--- src/rtl/prbs_gen.sv ---
// prbs_gen: framed PRBS word generator.
// A run sends an optional preamble, repeated n_rep times, and then prbs_len words
// from a Fibonacci LFSR. A prbs_len of 0 means the PRBS phase runs until stop.
// The LFSR advances DATA_W single steps on every accepted word.
// Optional build: defining PRBS_GEN_ERR_INJECT_EN adds the inj_err input.
// A pulse on inj_err flips bit 0 of the next PRBS word that is accepted.
// The LFSR sequence itself is not changed by an injected error.
//
// state      | meaning
// S_IDLE     | waiting for start, out_valid low
// S_PREAMBLE | presenting preamble words, most-significant word first
// S_PRBS     | presenting lfsr[DATA_W-1:0], stepping on each transfer
module prbs_gen #(
  parameter int DATA_W     = 8,
  parameter int LFSR_W     = 16,
  parameter int PREAMBLE_W = 32
) (
  input  logic                  CLK,
  input  logic                  RSTn,
  input  logic                  start,
  input  logic                  stop,
  input  logic [7:0]            n_rep,
  input  logic [15:0]           prbs_len,
  input  logic [PREAMBLE_W-1:0] preamble,
  input  logic [LFSR_W-1:0]     seed,
  input  logic [LFSR_W-1:0]     taps,
`ifdef PRBS_GEN_ERR_INJECT_EN
  input  logic                  inj_err,
`endif
  input  logic                  out_ready,
  output logic [DATA_W-1:0]     out_data,
  output logic                  out_valid,
  output logic                  busy,
  output logic                  in_preamble,
  output logic                  done
);

  localparam int NW  = PREAMBLE_W / DATA_W;
  localparam int WCW = $clog2(NW + 1);

  typedef enum logic [1:0] {S_IDLE, S_PREAMBLE, S_PRBS} state_t;

  state_t                state_q, state_d;
  logic [LFSR_W-1:0]     lfsr_q, lfsr_d;
  logic [LFSR_W-1:0]     taps_q, taps_d;
  logic [PREAMBLE_W-1:0] pre_q, pre_d;
  logic [7:0]            rep_left_q, rep_left_d;
  logic [WCW-1:0]        word_left_q, word_left_d;
  logic [15:0]           prbs_left_q, prbs_left_d;
  logic                  endless_q, endless_d;
  logic [DATA_W-1:0]     out_data_q, out_data_d;
  logic                  out_valid_q, out_valid_d;
  logic                  in_pre_q, in_pre_d;
  logic                  done_q, done_d;

  logic                  xfer;
  logic [LFSR_W-1:0]     seed_fix;
  logic [LFSR_W-1:0]     lfsr_nxt;
  logic [PREAMBLE_W-1:0] pre_rot;

  // Advance the LFSR by DATA_W single Fibonacci steps.
  function automatic logic [LFSR_W-1:0] lfsr_adv(input logic [LFSR_W-1:0] v,
                                                  input logic [LFSR_W-1:0] t);
    logic [LFSR_W-1:0] r;
    r = v;
    for (int i = 0; i < DATA_W; i++) begin
      r = {r[LFSR_W-2:0], ^(r & t)};
    end
    return r;
  endfunction

  assign xfer     = out_valid_q && out_ready;
  assign seed_fix = (seed == '0) ? LFSR_W'(1) : seed;
  assign lfsr_nxt = lfsr_adv(lfsr_q, taps_q);
  // Rotating the captured preamble left by one word brings the next word to the top.
  // After a full pass it is back in its original order, ready for the next repetition.
  assign pre_rot  = (pre_q << DATA_W) | (pre_q >> (PREAMBLE_W - DATA_W));

  // Next-state and registered-output computation for the sequencer.
  always_comb begin
    state_d     = state_q;
    lfsr_d      = lfsr_q;
    taps_d      = taps_q;
    pre_d       = pre_q;
    rep_left_d  = rep_left_q;
    word_left_d = word_left_q;
    prbs_left_d = prbs_left_q;
    endless_d   = endless_q;
    out_data_d  = out_data_q;
    out_valid_d = out_valid_q;
    in_pre_d    = in_pre_q;
    done_d      = 1'b0;

    case (state_q)
      S_IDLE: begin
        if (start) begin
          pre_d       = preamble;
          taps_d      = taps;
          lfsr_d      = seed_fix;
          endless_d   = (prbs_len == 16'd0);
          prbs_left_d = prbs_len;
          rep_left_d  = n_rep;
          word_left_d = WCW'(NW);
          out_valid_d = 1'b1;
          if (n_rep != 8'd0) begin
            state_d    = S_PREAMBLE;
            in_pre_d   = 1'b1;
            out_data_d = preamble[PREAMBLE_W-1 -: DATA_W];
          end else begin
            state_d    = S_PRBS;
            in_pre_d   = 1'b0;
            out_data_d = seed_fix[DATA_W-1:0];
          end
        end
      end
      S_PREAMBLE: begin
        if (xfer) begin
          pre_d = pre_rot;
          if (word_left_q == WCW'(1)) begin
            word_left_d = WCW'(NW);
            if (rep_left_q == 8'd1) begin
              rep_left_d = 8'd0;
              state_d    = S_PRBS;
              in_pre_d   = 1'b0;
              out_data_d = lfsr_q[DATA_W-1:0];
            end else begin
              rep_left_d = rep_left_q - 8'd1;
              out_data_d = pre_rot[PREAMBLE_W-1 -: DATA_W];
            end
          end else begin
            word_left_d = word_left_q - WCW'(1);
            out_data_d  = pre_rot[PREAMBLE_W-1 -: DATA_W];
          end
        end
      end
      S_PRBS: begin
        if (xfer) begin
          lfsr_d = lfsr_nxt;
          if (!endless_q && prbs_left_q == 16'd1) begin
            prbs_left_d = 16'd0;
            state_d     = S_IDLE;
            out_valid_d = 1'b0;
            out_data_d  = '0;
            done_d      = 1'b1;
          end else begin
            out_data_d = lfsr_nxt[DATA_W-1:0];
            if (!endless_q) prbs_left_d = prbs_left_q - 16'd1;
          end
        end
      end
      default: state_d = S_IDLE;
    endcase

    // Abort has priority over everything, including a start in the same cycle.
    if (stop) begin
      state_d     = S_IDLE;
      out_valid_d = 1'b0;
      out_data_d  = '0;
      in_pre_d    = 1'b0;
      done_d      = 1'b0;
      rep_left_d  = '0;
      word_left_d = '0;
      prbs_left_d = '0;
    end
  end

  // Sequencer state and registered outputs.
  always_ff @(posedge CLK or negedge RSTn) begin
    if (!RSTn) begin
      state_q     <= S_IDLE;
      lfsr_q      <= '0;
      taps_q      <= '0;
      pre_q       <= '0;
      rep_left_q  <= '0;
      word_left_q <= '0;
      prbs_left_q <= '0;
      endless_q   <= 1'b0;
      out_data_q  <= '0;
      out_valid_q <= 1'b0;
      in_pre_q    <= 1'b0;
      done_q      <= 1'b0;
    end else begin
      state_q     <= state_d;
      lfsr_q      <= lfsr_d;
      taps_q      <= taps_d;
      pre_q       <= pre_d;
      rep_left_q  <= rep_left_d;
      word_left_q <= word_left_d;
      prbs_left_q <= prbs_left_d;
      endless_q   <= endless_d;
      out_data_q  <= out_data_d;
      out_valid_q <= out_valid_d;
      in_pre_q    <= in_pre_d;
      done_q      <= done_d;
    end
  end

`ifdef PRBS_GEN_ERR_INJECT_EN
  logic inj_pend_q, inj_pend_d;

  // Hold a pending error until a PRBS word is accepted.
  // A new pulse that lands on a transfer edge applies to the following word.
  always_comb begin
    inj_pend_d = inj_pend_q;
    if (xfer && state_q == S_PRBS) inj_pend_d = 1'b0;
    if (state_d == S_IDLE)         inj_pend_d = 1'b0;
    if (inj_err)                   inj_pend_d = 1'b1;
  end

  // Pending-error flag.
  always_ff @(posedge CLK or negedge RSTn) begin
    if (!RSTn) inj_pend_q <= 1'b0;
    else       inj_pend_q <= inj_pend_d;
  end

  assign out_data = out_data_q ^ DATA_W'(inj_pend_q && state_q == S_PRBS);
`else
  assign out_data = out_data_q;
`endif

  assign out_valid   = out_valid_q;
  assign busy        = (state_q != S_IDLE);
  assign in_preamble = in_pre_q;
  assign done        = done_q;

endmodule

--- config.mk ---
export PLATFORM = ihp-sg13g2
export DESIGN_NAME = prbs_gen
export DESIGN_NICKNAME = d
export VERILOG_FILES = /design/src/rtl/prbs_gen.sv
export SDC_FILE = /design/constraint.sdc
export NUM_CORES = 1
export LEC_CHECK = 0
export BUFFER_PORTS_ARGS = -buffer_cell sg13g2_buf_4
export CAP_MARGIN = 0
export CELL_PAD_IN_SITES_DETAIL_PLACEMENT = 0
export CELL_PAD_IN_SITES_GLOBAL_PLACEMENT = 1
export CORE_MARGIN = 20
export CORE_UTILIZATION = 30
export CTS_CLUSTER_DIAMETER = 30
export CTS_CLUSTER_SIZE = 4
export DETAILED_ROUTE_END_ITERATION = 8
export GPL_TIMING_DRIVEN = 0
export PLACE_DENSITY_LB_ADDON = 0.15
export SLEW_MARGIN = 20
export SYNTH_ARGS = -nofsm -noshare
export SYNTH_HDL_FRONTEND = slang
export SYNTH_SLANG_ARGS = --single-unit
export TNS_END_PERCENT = 10
--- constraint.sdc ---
create_clock -name CLK -period 4.62 [get_ports CLK]
set_input_delay 0.231 -clock CLK [delete_from_list [all_inputs] [get_ports CLK]]
set_output_delay 0.231 -clock CLK [all_outputs]
set_load 0.1 [all_outputs]
==> flow_metrics.env, run 1 <==
export IMPL_crit_type="flip-flop to flip-flop"
export IMPL_critical_path_endpoint="lfsr_q[0]"
export IMPL_rsz0062_at_grt="no"
export IMPL_globalRoute_totalOverflow=0
export IMPL_slew_headroom=0.814
export IMPL_ctsHoldBuffers=0
export IMPL_ff_latch_area_um2=5140
export IMPL_drc=0
export IMPL_synth_xor_xnor_area_share=0.128
export IMPL_cts_buffers=17
export IMPL_start_util=0.306
export IMPL_dr_first_iter_drc_count=437
export IMPL_avgSynthCellArea_um2=13.8
export IMPL_wl_um=40600
export IMPL_worst_ep_arrival_time_ps=3760
export IMPL_post_route_period_util=0.778
export IMPL_drive_gt1_frac=0.119
export IMPL_area_delta_synth_final_pct=21.3
export IMPL_synthMuxAreaShare=0.0416
export IMPL_violations="max-fanout violations"
export IMPL_cts_num_sinks=105
export IMPL_status="finished with violations"
export IMPL_finalWeightedCongestion=0.504
export IMPL_track_usage=0.0833
export IMPL_drtPass1Iterations=5
export IMPL_grt_pass1_vias=7956
export IMPL_cts_root_buf="buf_8"
export IMPL_critPathMaxFanout=8
export IMPL_rows=56
export IMPL_setup_viol=0
export IMPL_endpoint_kind="flip-flop"
export IMPL_cts_tree="built"
export IMPL_n_tap_cell=0
export IMPL_yosysWarningCount=1
export IMPL_r2r_cells=19
export IMPL_die_width_um=256
export IMPL_tns_ps=0
export IMPL_multi_input_area_um2=7880
export IMPL_slew_viol_final=0
export IMPL_cp_startpoint="taps_q[15]"
export IMPL_worstMarginPinSlew_ps=467
export IMPL_grt_pass1_wl_um=60500
export IMPL_synth_simple_gate_area_share=0.232
export IMPL_synth_compound_area_frac=0.163
export IMPL_path_cells="buf_8 > buf_1 > nand2_1 > xor2_1 > xnor2_1 > xnor2_1 > xnor2_1 > xnor2_1 > mux2_1 > a22oi_1 > xnor2_1 > and3_1 > o21ai_1 > nand4_1 > xor2_1 > xor2_1 > a21oi_1 > nor4_1 > a221oi_1"
export IMPL_critPathLaunchType="flip-flop"
export IMPL_clk_pin_slew_ps=30
export IMPL_cts_setup_buffers=0
export IMPL_cts_resized=0
export IMPL_max_cap_violations=0
export IMPL_cts_buffer_depth=2
export IMPL_layout_common_cells="nand2_1, buf_1, a21oi_1"
export IMPL_worstPathRequired_ps=4790
export IMPL_die_h_um=256
export IMPL_synth_comb_area_leader="simple AND/OR/NAND/NOR gates"
export IMPL_synth_cells=1008
export IMPL_nFillCells=3007
export IMPL_mostFrequentLayoutCell="nand2_1"
export IMPL_syn_num_nets=1101
export IMPL_n_antenna_cell=0
export IMPL_wl_per_cell_um=33.0
export IMPL_ioPinCount=105
export IMPL_cp_common_cell="xnor2_1"
export IMPL_vias_per_cell=6.10
export IMPL_fin_nets=1318
export IMPL_ff2ff_setup_slack_ps=1030
export IMPL_finalCriticalPeriod_ps=3590
export IMPL_cpPeakStageDelay_ps=390
export IMPL_dpl_hpwl_um=32800
export IMPL_finClkSkew_ps=10.1
export IMPL_hold_violations=0
export IMPL_ys_seq_area_frac=0.369
export IMPL_r2r_start="taps_q[15]"
export IMPL_antenna_left=0
export IMPL_netlist_area_um2=13900
export IMPL_antenna_found_initial=0
export IMPL_coreArea_um2=45500
export IMPL_reg2reg_to="lfsr_q[0]"
export IMPL_dieArea_um2=65300
export IMPL_synth_seq_cells=105
export IMPL_htreeDepth=4
export IMPL_hp_class="input pin to flip-flop"
export IMPL_drv_fanout=1
export IMPL_yosys_most_used_dff="dfrbpq_1"
export IMPL_max_freq_ghz=0.278
export IMPL_grt_max_degree=17
export IMPL_io_buffers=103
export IMPL_dr_total_vias=7499
export IMPL_worstSkewPairLatency_ps=310
export IMPL_ys_types=30
export IMPL_crit_slowest_cell="xnor2_1"
## how the worst min path moves through the flow
stage               start    endpoint  slack (ps)  cells after the start
2_1_floorplan  lfsr_q[15]  lfsr_q[15]         260                      2
3_3_place_gp   lfsr_q[15]  lfsr_q[15]         280                      2
3_5_place_dp   lfsr_q[15]  lfsr_q[15]         290                      2
4_1_cts           taps[1]   taps_q[1]          70                      3
5_1_grt           taps[1]   taps_q[1]          70                      3
6_report          taps[1]   taps_q[1]          90                      3
## layout make-up
type,instances,share of cell area
plain buffers,85,0.0473
flip-flops and latches,105,0.304
multi-input cells,796,0.466
inverters,22,0.00708
repair buffers,198,0.129
clock inverters,7,0.00225
clock buffers,17,0.0443
## critical path, delay by kind of cell, from the launching register on
family | cells | cell delay, ps
flops | 1 | 190
compound gates | 4 | 360
xor+xnor | 8 | 1860
mux | 1 | 210
buf+inv | 2 | 280
simple gates | 4 | 580
## sequential cells by signal (all words and copies together) (netlist names)
| name | count |
|---|---|
| rep_left_q | 8 |
| done | 1 |
| word_left_q | 3 |
| taps_q | 16 |
| out_valid | 1 |
| pre_q | 32 |
| prbs_left_q | 16 |
| state_q | 2 |
| out_data | 8 |
| endless_q | 1 |
| lfsr_q | 16 |
| in_preamble | 1 |
## synthesized netlist by cell type, drive strengths merged, types with 5 or more instances
library cell  number  share of area
dfrbpq           105           0.37
mux2              32          0.042
a22oi             22          0.017
nor2              75          0.039
inv               22         0.0086
nand4              5         0.0039
o21ai             96          0.062
nor2b             10         0.0065
nor4              15          0.012
nor3              19          0.012
xnor2             99           0.10
and3               7         0.0064
nand3             13         0.0085
xor2              24          0.025
nand2b            11         0.0072
nand2            175          0.092
a21oi            122          0.079
and2              61          0.040
buf               85          0.057
## routing by layer
metal / global-route usage / wire length [um]
Metal3: 0.136 / 18600
Metal5: 0 / 0
Metal4: 0 / 587
Metal2: 0.204 / 21500
## cell families after synthesis
kind of cell	after synthesis
AND/OR/NAND/NOR	397
AO/OA/AOI/OAI	244
buffers and inverters	107
flip-flops	105
multiplexers	32
XOR/XNOR	123
## per-stage QoR
| stage | utilization | cell area [um^2] | worst slack (ps) | hold slack (ps) | std cells |
|---|---|---|---|---|---|
| floorplan | - | 13900 | 2060 | 263 | 1008 |
| global placement | 0.339 | 15400 | 1150 | 280 | 1111 |
| detailed placement | 0.354 | 16100 | 936 | 286 | 1206 |
| CTS | 0.372 | 16900 | 917 | 65.3 | 1230 |
| global route | 0.372 | 16900 | 567 | 71.9 | 1230 |
| finish | 0.372 | 16900 | 1030 | 86.3 | 1230 |
Power of run 1 is not shown: default switching activity piles up to over one toggle a cycle in this logic, so the estimate is an artifact.
==> run 2: changes to the inputs <==
Settings changed: ABC_AREA from default to 1.
Clock period 4.62 ns to 3.1 ns, I/O delays scaled along.
==> flow_metrics.env, run 2 <==
export IMPL_worst_ep_arrival_time_ps=3050
export IMPL_setup_viol=0
export IMPL_finalWeightedCongestion=0.487
export IMPL_htreeDepth=4
export IMPL_yosys_most_used_dff="dfrbpq_1"
export IMPL_fin_nets=1408
export IMPL_worstSkewPairLatency_ps=300
export IMPL_finalCriticalPeriod_ps=2860
export IMPL_n_tap_cell=0
export IMPL_yosysWarningCount=1
export IMPL_dieArea_um2=67100
export IMPL_violations="max-fanout violations"
export IMPL_ys_top_cells_by_area="dfrbpq_1, nand2_1, xnor2_1"
export IMPL_die_width_um=259
export IMPL_start_util=0.305
export IMPL_largest_reg_flops=32
export IMPL_antenna_found_initial=0
export IMPL_crit_slowest_cell="dfrbpq_1"
export IMPL_dr_first_iter_drc_count=280
export IMPL_post_route_period_util=0.923
export IMPL_avgSynthCellArea_um2=13.2
export IMPL_drtPass1Iterations=4
export IMPL_synth_seq_cells=105
export IMPL_critPathLaunchType="flip-flop"
export IMPL_grt_max_degree=17
export IMPL_vias_per_cell=5.76
export IMPL_dpl_cell_area_um2=16500
export IMPL_endpoint_kind="flip-flop"
export IMPL_final_area_um2=17600
export IMPL_cp_common_cell="nand3_1"
export IMPL_track_usage=0.0783
export IMPL_critPathMaxFanout=8
export IMPL_ys_top_cells_by_count="nand2_1, o21ai_1, inv_1"
export IMPL_drv_fanout=1
export IMPL_die_h_um=259
export IMPL_synth_cells=1088
export IMPL_syn_num_nets=1181
export IMPL_synth_most_common_cell="nand2_1"
export IMPL_rows=57
export IMPL_synth_top_cell_by_area="dfrbpq_1"
export IMPL_ys_seq_area_frac=0.357
export IMPL_cts_num_sinks=105
export IMPL_cpPeakStageDelay_ps=190
export IMPL_max_cap_violations=0
export IMPL_dpl_hpwl_um=31700
export IMPL_n_antenna_cell=0
export IMPL_wl_per_cell_um=29.5
export IMPL_clk_pin_slew_ps=30
export IMPL_layout_common_cells="nand2_1, o21ai_1, buf_4"
export IMPL_io_buffers=103
export IMPL_cts_buffers=17
export IMPL_ys_types=28
export IMPL_crit_type="flip-flop to flip-flop"
export IMPL_worstPathRequired_ps=3280
export IMPL_netlist_area_um2=14400
export IMPL_status="finished with violations"
export IMPL_globalRoute_totalOverflow=0
export IMPL_area_delta_synth_final_pct=22.5
export IMPL_critPathTopFamily="simple AND/OR/NAND/NOR gates"
export IMPL_worstMarginPinSlew_ps=334
export IMPL_cts_tree="built"
export IMPL_hp_class="input pin to flip-flop"
export IMPL_ioPinCount=105
export IMPL_top_register="pre_q"
export IMPL_drive_gt1_frac=0.167
export IMPL_grt_pass1_vias=8270
export IMPL_grt_pass1_wl_um=59200
export IMPL_finClkSkew_ps=7.04
export IMPL_mostFrequentLayoutCell="nand2_1"
export IMPL_cts_root_buf="buf_8"
export IMPL_max_freq_ghz=0.349
export IMPL_dr_total_vias=7606
export IMPL_slew_viol_final=0
export IMPL_cp_num_buf_inv=7
export IMPL_slew_headroom=0.867
export IMPL_antenna_left=0
export IMPL_hold_violations=0
export IMPL_drc=0
export IMPL_cts_buffer_depth=2
export IMPL_coreArea_um2=47200
export IMPL_synth_top_area_share=0.357
export IMPL_wl_um=38900
[run 2: metal layers]
layer	part of all wire	global-route usage	routed length, um	vias to the layer above
Metal4	0.017	0	647	0
Metal1	-	-	-	4037
Metal2	0.53	0.189	20500	3476
Metal5	0	0	0	-
Metal3	0.46	0.130	17700	93
[run 2: kinds of logic after synthesis]
| group | count (synthesis) | share of synthesized area |
|---|---|---|
| and+or+nand+nor | 445 | 0.245 |
| buffers and inverters | 175 | 0.109 |
| xor gates and xnor gates | 119 | 0.120 |
| DFF | 105 | 0.357 |
| AOI/OAI and AO/OA | 230 | 0.151 |
| muxes | 14 | 0.0178 |
[run 2: metrics by stage]
step,TNS [ps],utilization,setup slack (ps),std cells,hold WS (ps)
after global placement,0,0.337,43.5,1191,293
after detailed placement,-2170,0.349,-474,1271,296
after CTS,0,0.369,7.49,1310,0.509
after global routing,-28.2,0.374,-20.8,1320,4.02
after floorplan,0,-,722,1088,252
final,0,0.374,237,1320,19.5
[run 2: path summary, 6_finish.rpt]
path	start	slack (ps)	depth (start not counted)	end
worst max-delay path	lfsr_q[6]	240	27	out_data[0]
worst min-delay path	taps[2]	20	3	taps_q[2]
worst max register to register	lfsr_q[6]	240	27	out_data[0]
worst min register to register	pre_q[30]	300	2	pre_q[30]
max in group asynchronous	RSTn	1970	5	out_data[0]
min in group asynchronous	RSTn	350	2	taps_q[7]
[run 2: area by class of cell]
type / count / area (um^2)
Multi-Input combinational cell: 808 / 7710
Clock buffer: 17 / 749
Sequential cell: 105 / 5150
Timing Repair Buffer: 208 / 2430
Clock inverter: 7 / 38.1
Inverter: 109 / 593
Buffer: 66 / 976
Fill cell: 3119 / 29500
[run 2: worst register-to-register path: cells and delay by family (launching register included)]
kind | cells | stage delay (ps)
simple gates | 15 | 1180
buf+inv | 7 | 700
xor+xnor | 5 | 690
flops | 1 | 190
[run 2: what timing repair did]
action | 4_1_cts | 5_1_grt
setup buffers | 14 | 10
endpoints found under the hold margin | 1 | 0
setup endpoints to repair | 8 | 6
hold buffers | 1 | 0
pin swaps | 5 | 25
resized for setup | 6 | 48
Power of run 2 is left out for the same reason.
